## src/rtl/fir_pkg.sv

```systemverilog
// Shared types and sizing helpers for the fir control sequencer.
// Pure declarations: no timing or flow control lives here.
package fir_pkg;

  localparam int FIR_TAPS = 16;
  localparam int FIR_DW   = 16;

  typedef enum logic [2:0] {
    IDLE = 3'd0,
    WIND = 3'd1,
    FILL = 3'd2,
    LOAD = 3'd3,
    RUN  = 3'd4,
    WAIT = 3'd5
  } fir_seq_state_e;

  // Width of a counter that must be able to hold the value max_val.
  function automatic int cnt_w(input int max_val);
    return (max_val < 1) ? 1 : $clog2(max_val + 1);
  endfunction

endpackage

```

## src/rtl/fir_seq_res_reg.sv

```systemverilog
// One-entry result holding register, filled on load_i and drained on res_valid_o & res_ready_i.
// Load data is visible the cycle after load_i; the producer only loads while the entry is empty.
module fir_seq_res_reg #(
  parameter int DW = 16
) (
  input  logic          clk,
  input  logic          rstb,
  input  logic          load_i,
  input  logic [DW-1:0] load_data_i,
  input  logic          res_ready_i,
  output logic          res_valid_o,
  output logic [DW-1:0] res_data_o
);

  logic          vld_q, vld_d;
  logic [DW-1:0] dat_q, dat_d;

  always_comb begin
    vld_d = vld_q;
    dat_d = dat_q;
    if (vld_q && res_ready_i) begin
      vld_d = 1'b0;
    end
    if (load_i) begin
      vld_d = 1'b1;
      dat_d = load_data_i;
    end
  end

  always_ff @(posedge clk) begin
    if (!rstb) begin
      vld_q <= 1'b0;
      dat_q <= '0;
    end else begin
      vld_q <= vld_d;
      dat_q <= dat_d;
    end
  end

  assign res_valid_o = vld_q;
  assign res_data_o  = dat_q;

endmodule

```

## src/rtl/fir_seq.sv

```systemverilog
// Sequencer driving the fir control port: winds coefficients, primes the delay line, runs computes.
// Accepted beats reach fir_* one cycle later; samples stall while a result is held or after a timeout.
module fir_seq
  import fir_pkg::*;
#(
  parameter int TAPS       = FIR_TAPS,
  parameter int DW         = FIR_DW,
  parameter int RUN_CYCLES = 6,
  parameter int WAIT_MAX   = 64
) (
  input  logic          clk,
  input  logic          rstb,
  input  logic          flush,
  input  logic          coef_valid,
  output logic          coef_ready,
  input  logic [DW-1:0] coef_data,
  input  logic          smp_valid,
  output logic          smp_ready,
  input  logic [DW-1:0] smp_data,
  output logic          res_valid,
  input  logic          res_ready,
  output logic [DW-1:0] res_data,
  output logic          fir_wind,
  output logic          fir_load,
  output logic          fir_in_valid,
  output logic [DW-1:0] fir_data,
  input  logic          fir_out_valid,
  input  logic [DW-1:0] fir_out,
  output logic          coef_loaded,
  output logic          busy,
  output logic          err_timeout
);

  localparam int BW = cnt_w(TAPS);
  localparam int RW = cnt_w(RUN_CYCLES);
  localparam int TW = cnt_w(WAIT_MAX);

  localparam logic [BW-1:0] TAPS_C   = BW'(TAPS);
  localparam logic [BW-1:0] FILL_MAX = BW'(TAPS - 1);
  localparam logic [RW-1:0] RUN_LAST = RW'(RUN_CYCLES - 1);
  localparam logic [TW-1:0] TMO_LAST = TW'(WAIT_MAX - 1);

  fir_seq_state_e state_q, state_d;
  logic [BW-1:0]  beat_cnt_q, beat_cnt_d;
  logic [BW-1:0]  fill_cnt_q, fill_cnt_d;
  logic [RW-1:0]  run_cnt_q, run_cnt_d;
  logic [TW-1:0]  tmo_cnt_q, tmo_cnt_d;
  logic           loaded_q, loaded_d;
  logic           err_q, err_d;
  logic           wind_q, wind_d;
  logic           load_q, load_d;
  logic           inv_q, inv_d;
  logic [DW-1:0]  data_q, data_d;
  logic           res_cap;

  // Coefficient reload wins over samples, so a pending coef_valid masks smp_ready.
  assign smp_ready  = (state_q == IDLE) && smp_valid && loaded_q && !err_q &&
                      !res_valid && !coef_valid && !flush;
  assign coef_ready = (state_q == WIND) && (beat_cnt_q != TAPS_C) && !flush;
  assign res_cap    = (state_q == WAIT) && fir_out_valid && !flush;

  always_comb begin
    state_d    = state_q;
    beat_cnt_d = beat_cnt_q;
    fill_cnt_d = fill_cnt_q;
    run_cnt_d  = run_cnt_q;
    tmo_cnt_d  = tmo_cnt_q;
    loaded_d   = loaded_q;
    err_d      = err_q;
    wind_d     = 1'b0;
    load_d     = 1'b0;
    inv_d      = 1'b0;
    data_d     = data_q;

    case (state_q)
      IDLE: begin
        if (coef_valid) begin
          state_d    = WIND;
          beat_cnt_d = '0;
        end else if (smp_ready) begin
          load_d  = 1'b1;
          data_d  = smp_data;
          state_d = (fill_cnt_q < FILL_MAX) ? FILL : LOAD;
        end
      end
      WIND: begin
        if (coef_valid && coef_ready) begin
          wind_d     = 1'b1;
          data_d     = coef_data;
          beat_cnt_d = beat_cnt_q + 1'b1;
        end else if (beat_cnt_q == TAPS_C) begin
          // New taps make any samples already in the line meaningless.
          loaded_d   = 1'b1;
          fill_cnt_d = '0;
          state_d    = IDLE;
        end
      end
      FILL: begin
        fill_cnt_d = fill_cnt_q + 1'b1;
        state_d    = IDLE;
      end
      LOAD: begin
        fill_cnt_d = FILL_MAX;
        run_cnt_d  = '0;
        inv_d      = 1'b1;
        state_d    = RUN;
      end
      RUN: begin
        if (run_cnt_q == RUN_LAST) begin
          tmo_cnt_d = '0;
          state_d   = WAIT;
        end else begin
          run_cnt_d = run_cnt_q + 1'b1;
          inv_d     = 1'b1;
        end
      end
      WAIT: begin
        if (fir_out_valid) begin
          state_d = IDLE;
        end else if (tmo_cnt_q == TMO_LAST) begin
          err_d   = 1'b1;
          state_d = IDLE;
        end else begin
          tmo_cnt_d = tmo_cnt_q + 1'b1;
        end
      end
      default: state_d = IDLE;
    endcase

    // flush acts like reset but keeps the wound taps and any held result.
    if (flush) begin
      state_d    = IDLE;
      beat_cnt_d = '0;
      fill_cnt_d = '0;
      run_cnt_d  = '0;
      tmo_cnt_d  = '0;
      err_d      = 1'b0;
      wind_d     = 1'b0;
      load_d     = 1'b0;
      inv_d      = 1'b0;
      data_d     = '0;
    end
  end

  always_ff @(posedge clk) begin
    if (!rstb) begin
      state_q    <= IDLE;
      beat_cnt_q <= '0;
      fill_cnt_q <= '0;
      run_cnt_q  <= '0;
      tmo_cnt_q  <= '0;
      loaded_q   <= 1'b0;
      err_q      <= 1'b0;
      wind_q     <= 1'b0;
      load_q     <= 1'b0;
      inv_q      <= 1'b0;
      data_q     <= '0;
    end else begin
      state_q    <= state_d;
      beat_cnt_q <= beat_cnt_d;
      fill_cnt_q <= fill_cnt_d;
      run_cnt_q  <= run_cnt_d;
      tmo_cnt_q  <= tmo_cnt_d;
      loaded_q   <= loaded_d;
      err_q      <= err_d;
      wind_q     <= wind_d;
      load_q     <= load_d;
      inv_q      <= inv_d;
      data_q     <= data_d;
    end
  end

  fir_seq_res_reg #(
    .DW (DW)
  ) u_res_reg (
    .clk         (clk),
    .rstb        (rstb),
    .load_i      (res_cap),
    .load_data_i (fir_out),
    .res_ready_i (res_ready),
    .res_valid_o (res_valid),
    .res_data_o  (res_data)
  );

  assign fir_wind     = wind_q;
  assign fir_load     = load_q;
  assign fir_in_valid = inv_q;
  assign fir_data     = data_q;
  assign coef_loaded  = loaded_q;
  assign err_timeout  = err_q;
  assign busy         = (state_q != IDLE);

endmodule
```

## config.mk

```make
export PLATFORM = ihp-sg13g2
export DESIGN_NAME = fir_seq
export DESIGN_NICKNAME = d
export VERILOG_FILES = /design/src/rtl/fir_pkg.sv /design/src/rtl/fir_seq_res_reg.sv /design/src/rtl/fir_seq.sv
export SDC_FILE = /design/constraint.sdc
export NUM_CORES = 1
export LEC_CHECK = 0
export ABC_CLOCK_PERIOD_IN_PS = 3600
export BUFFER_PORTS_ARGS = -buffer_cell sg13g2_buf_2
export CORE_MARGIN = 25
export CORE_UTILIZATION = 30
export CTS_BUF_LIST = sg13g2_buf_2
export DETAILED_ROUTE_END_ITERATION = 10
export PLACE_DENSITY = 0.55
export SLEW_MARGIN = 25
export SYNTH_ARGS = -nofsm -noshare
export SYNTH_HDL_FRONTEND = slang
export SYNTH_SLANG_ARGS = --single-unit
```

## constraint.sdc

```tcl
create_clock -name clk -period 3.6 [get_ports clk]
set_input_delay 0 -clock clk [delete_from_list [all_inputs] [get_ports clk]]
set_output_delay 0 -clock clk [all_outputs]
set_load 0.02 [all_outputs]
```

==> results of run 1 <==
[state kept, by name (all words and copies together), names as in the netlist]
signal                 flops
fir_wind                   1
u_res_reg.res_valid_o      1
run_cnt_q                  3
err_timeout                1
tmo_cnt_q                  7
fir_in_valid               1
fir_load                   1
state_q                    3
beat_cnt_q                 5
fill_cnt_q                 5
u_res_reg.res_data_o      16
coef_loaded                1
fir_data                  16
[report_power, final]
part | switching [uW] | internal, uW | total (uW)
combinational | 36.6 | 61.7 | 98.4
clock | 159 | 94.0 | 254
sequential | 0.674 | 912 | 913
[path summary, 6_finish.rpt]
kind | startpoint | end | slack, ps | depth (start not counted)
max | state_q[0] | fir_data[14] | 1950 | 8
min | flush | state_q[0] | 30 | 4
max reg2reg | state_q[0] | fir_data[14] | 1950 | 8
min reg2reg | coef_loaded | coef_loaded | 310 | 2
[cells by family after synthesis]
| kind of cell | after synthesis | synth area share (%) |
|---|---|---|
| and+or+nand+nor | 161 | 23.95 |
| DFF | 61 | 50.57 |
| AOI/OAI and AO/OA | 53 | 8.656 |
| muxes | 33 | 10.35 |
| buffers and inverters | 30 | 6.110 |
| xor gates and xnor gates | 1 | 0.2456 |
| other | 1 | 0.1228 |
[routing by layer]
layer / global-route usage (%) / vias to the layer above / routed length (um)
Metal4: 0 / 0 / 133
Metal3: 8.192 / 23 / 6124
Metal1: - / 1615 / -
Metal5: 0 / - / 0
Metal2: 12.10 / 1303 / 7146
[layout by cell type (no fill, tap or decap), drive strengths merged, types with 15 or more instances in the layout]
| cell | instances |
|---|---|
| nand2 | 16 |
| nor2 | 54 |
| dlygate4sd3 | 54 |
| o21ai | 18 |
| inv | 15 |
| and2 | 21 |
| buf | 133 |
| a21oi | 27 |
| mux2 | 33 |
| tiehi | 61 |
| nor3 | 27 |
| dfrbpq | 61 |
[final cells by class]
type	instances	area share [%]
clock inverter	3	0.2012
tie	61	5.455
multi-input combinational	248	31.46
timing repair buffer	170	23.36
clock buffer	17	1.900
inverter	12	0.8048
sequential	61	36.82
[stage by stage]
step / setup WS [ps] / hold WS [ps] / cell area (um2) / power (uW)
3_5_place_dp: 1954 / 217.8 / 7063 / 986.8
4_1_cts: 1925 / 17.40 / 8116 / 1277
2_1_floorplan: 2376 / 60.34 / 6345 / 959.5
3_3_place_gp: 2044 / 218.4 / 7063 / 986.6
5_1_grt: 1750 / 25.61 / 8116 / 1313
6_report: 1951 / 34.43 / 8116 / 1265
[worst max-delay path: cells and delay by family (launching register included)]
family          cells  cell delay (ps)
buf+inv             3              500
compound gates      1              170
simple gates        4              610
flops               1              230
==> results.toml, run 1 <==
[status]
status = "finished with violations"
violations = "fanout limit"

[global_route]
grt_max_degree = 17
grtUsageTotal_pct = 4.970
antenna_found_initial = 0
overflow = 0
grt_pass1_wl_um = 20430
grt_pass1_vias = 3131

[final_layout]
fin_util_pct = 42.70
seq_area_mm2 = 0.002988
multiInputGateArea_mm2 = 0.002553
syn_to_final_growth_pct = 37.33
antenna_cells = 0
drive_gt1_share_pct = 21.50
final_cell_count_no_fill = 572
nNetsFinal = 626
nFillCells = 1191

[pwr]
powerDensity_mw_per_mm2 = 155.9
vdd_drop_max_mv = 1.458
total_leakage_power_uw = 0.7202

[worst_setup_path]
cp_slowest_cell = "nand4_1"
critical-path-top-cell-by-count = "buf_1"
crit_required_ps = 3770
path_cells = "buf_1 > nor4_2 > nand4_1 > o21ai_1 > buf_1 > buf_1 > nor2_1 > nor3_1"
path_class = "reg -> reg"
crit_arrival_ps = 1820
cp_max_fo = 8
cp_slowest_stage_delay_ps = 260
start_kind = "flop"
cp-end-kind = "flop"

[drt]
drtAntennaViolNets = 0
initialDrtViolationCount = 133
vias = 2941
wl_um = 13400
firstDrtPassIters = 4
via_per_inst = 5.142
drc = 0
wire_per_inst_um = 23.43

[die]
num_rows = 36
die_area_mm2 = 0.03623
num_io_pins = 96
start_util_pct = 31.09
tap_cells = 0
dieWidth_um = 190.4
fp.dieH_um = 190.4
core_mm2 = 0.01901

[place]
place_inst = 498
port_buffers = 95
post-dp-hpwl_um = 10020
place_congestion = 0.5705

[yosys]
netlist_top_cells_count = "dfrbpq_1 (61), nor2_1 (53), a21oi_1 (26), mux2_1 (26), nor3_1 (26)"
synthesis.instances = 340
synth.area.top_cells = "dfrbpq_1 (51%), mux2_1 (8.0%), nor2_1 (6.5%)"
synth_area_mm2 = 0.005910
synth_area_leader_cell = "dfrbpq_1"
synth.avg_cell_area_um2 = 17.38
yosys.cell_count.top_type = "dfrbpq_1"
synth-seq-area-share_pct = 50.57
yosys_warnings = 1
synth.distinct_cells = 34
ys_seq_elements = 61
ys.flop_type = "dfrbpq_1"
yosysTopAreaCellShare_pct = 50.57

[sta]
drv_fanout = 1
finalCritPeriodShare_pct = 45.80
rsz0062_at_grt = "false"
setup_tns_ps = 0
finalCriticalPeriod_ps = 1649
tightestPinTransition_ps = 332.7
drv_slew = 0
fin_worst_skew_ps = 14.30
relSlewSlack_pct = 86.73
fmax_mhz = 606.5
setup_violations = 0
finalHoldViolations = 0

[hold_path]
hp-class = "in -> reg"

[clock_tree]
cts_sinks = 61
h-tree-depth = 4
cts_resized = 0
cts_setup_buffers = 0
clk_latency_ps = 310
max-clock-path-buffers = 2
cts_root_buffer = "buf_2"
cts_tree = "done"
cts-buffers-inserted = 17
clkTransAtPathRegs_ps = 50
cts_hold_buf = 54

[job]
maxCapViolations = 0
No activity file was read; power rests on OpenSTA's default activity.
==> run 2, diff against run 1 <==
--- a/config.mk
+++ b/config.mk
@@ -5,7 +5,7 @@
 export SDC_FILE = /design/constraint.sdc
 export NUM_CORES = 1
 export LEC_CHECK = 0
-export ABC_CLOCK_PERIOD_IN_PS = 3600
+export ABC_CLOCK_PERIOD_IN_PS = 1620
 export BUFFER_PORTS_ARGS = -buffer_cell sg13g2_buf_2
 export CORE_MARGIN = 25
 export CORE_UTILIZATION = 30
==> constraint.sdc (replaced) <==
create_clock -name clk -period 1.62 [get_ports clk]
set_input_delay 0 -clock clk [delete_from_list [all_inputs] [get_ports clk]]
set_output_delay 0 -clock clk [all_outputs]
set_load 0.02 [all_outputs]
==> results.toml, run 2 (synthesis gave the netlist of run 1 again) <==
[drt]
metal2_length_um = 7061
vias = 2957
wl_metal4_um = 101
drtAntennaViolNets = 0
wire_per_inst_um = 23.29
drc = 0
firstDrtPassIters = 4
wl_um = 13390
via_per_inst = 5.143
wl_metal3_um = 6231
initialDrtViolationCount = 139

[global_route]
grtUsageTotal_pct = 4.933
grt_max_degree = 17
grt_pass1_wl_um = 20260
overflow = 0
antenna_found_initial = 0
grt_pass1_vias = 3105

[sta]
tightestPinTransition_ps = 273.6
relSlewSlack_pct = 89.09
finalCritPeriodShare_pct = 92.96
drv_slew = 0
setup_violations = 0
drv_fanout = 1
finalHoldViolations = 0
fmax_mhz = 664.1
rsz0062_at_grt = "false"
finalCriticalPeriod_ps = 1506
fin_worst_skew_ps = 10.01
setup_tns_ps = 0

[clock_tree]
cts-buffers-inserted = 17
cts_sinks = 61
clk_latency_ps = 310
h-tree-depth = 4
cts_tree = "done"
clkTransAtPathRegs_ps = 60
cts_root_buffer = "buf_2"
max-clock-path-buffers = 2

[job]
maxCapViolations = 0

[hold_path]
hp-class = "in -> reg"
min_from = "res_ready"

[final_layout]
syn_to_final_growth_pct = 37.86
nNetsFinal = 629
fin_util_pct = 42.86
drive_gt1_share_pct = 21.74
final_cell_mix = "buf_2 (113), dfrbpq_1 (61), tiehi (61), dlygate4sd3_1 (54), nor2_1 (53)"
final_cell_count_no_fill = 575
antenna_cells = 0
layout_commonest_cell = "buf_2"

[die]
dieWidth_um = 190.4
core_mm2 = 0.01901
num_rows = 36
fp.dieH_um = 190.4
tap_cells = 0
die_area_mm2 = 0.03623
start_util_pct = 31.09
num_io_pins = 96

[worst_setup_path]
crit_required_ps = 1820
cp-end-kind = "flop"
r2r-end = "u_res_reg.res_data_o[9]"
crit_arrival_ps = 1700
start_kind = "flop"
worst_r2r_path_depth = 6
r2r-start = "state_q[1]"
reg2reg_slack_ps = 110
critPathLaunch = "state_q[1]"
path_class = "reg -> reg"
cp_max_fo = 6
critPathCapture = "u_res_reg.res_data_o[9]"

[status]
violations = "fanout limit"
status = "finished with violations"

[pwr]
vdd_drop_max_mv = 2.711
powerDensity_mw_per_mm2 = 343.6
total_leakage_power_uw = 0.7232

[place]
place_inst = 499
place_congestion = 0.5637
post-dp-hpwl_um = 10110
port_buffers = 95
run 2: cell count changes in the layout (fill, tap and decap cells not counted), sizes merged:
cell,change
buf,+3
run 2: repair_timing:
item / CTS / global route
setup buffers: 0 / 2
gates resized for setup: 0 / 0
setup endpoints to repair: 0 / 1
hold endpoints to repair: 41 / 1
hold buffers: 53 / 1
run 2: layer usage:
metal,part of all wire [%],vias up,global-route usage [%]
Metal1,-,1622,-
Metal2,53,1318,11.77
Metal3,47,17,8.317
Metal4,0.75,0,0
Metal5,0,-,0
run 2: worst min-delay path by stage:
stage	slack, ps	endpoint	cells past startpoint
final	280	u_res_reg.res_valid_o	5
after global placement	220	u_res_reg.res_valid_o	4
after detailed placement	230	u_res_reg.res_valid_o	4
after global routing	260	u_res_reg.res_valid_o	5
after CTS	5	state_q[0]	4
after floorplan	60	coef_ready	1
run 2: power by group:
group,internal (uW),total (uW),switching (uW)
Clock,209,557,347
Sequential,2030,2030,1.36
Combinational,133,214,80.4
run 2: final cells by class:
cell class	instances	area, um2
Fill cell	1167	10860
Sequential cell	61	2988
Multi-Input combinational cell	248	2553
Timing Repair Buffer	173	1927
Tie cell	61	442.7
Clock buffer	17	154.2
Inverter	12	65.32
Clock inverter	3	16.33
run 2: metrics by stage:
stage               area, um2  hold slack [ps]  power, uW  setup WS (ps)
floorplan                6345            60.34       2132          395.6
global placement         7080            217.9       2193          300.3
detailed placement       7080            230.2       2192          278.5
CTS                      8116            5.394       2825          29.56
global route             8147            256.6       2901          39.25
finish                   8147            283.7       2800          114.1
run 2: worst max-delay path, stage by stage, from the launching register on:
cell and delay [ps]:
dfrbpq_1 240, nand3b_1 170, nor3_2 190, buf_2 180
mux2_1 180, and2_1 70, dlygate4sd3_1 360
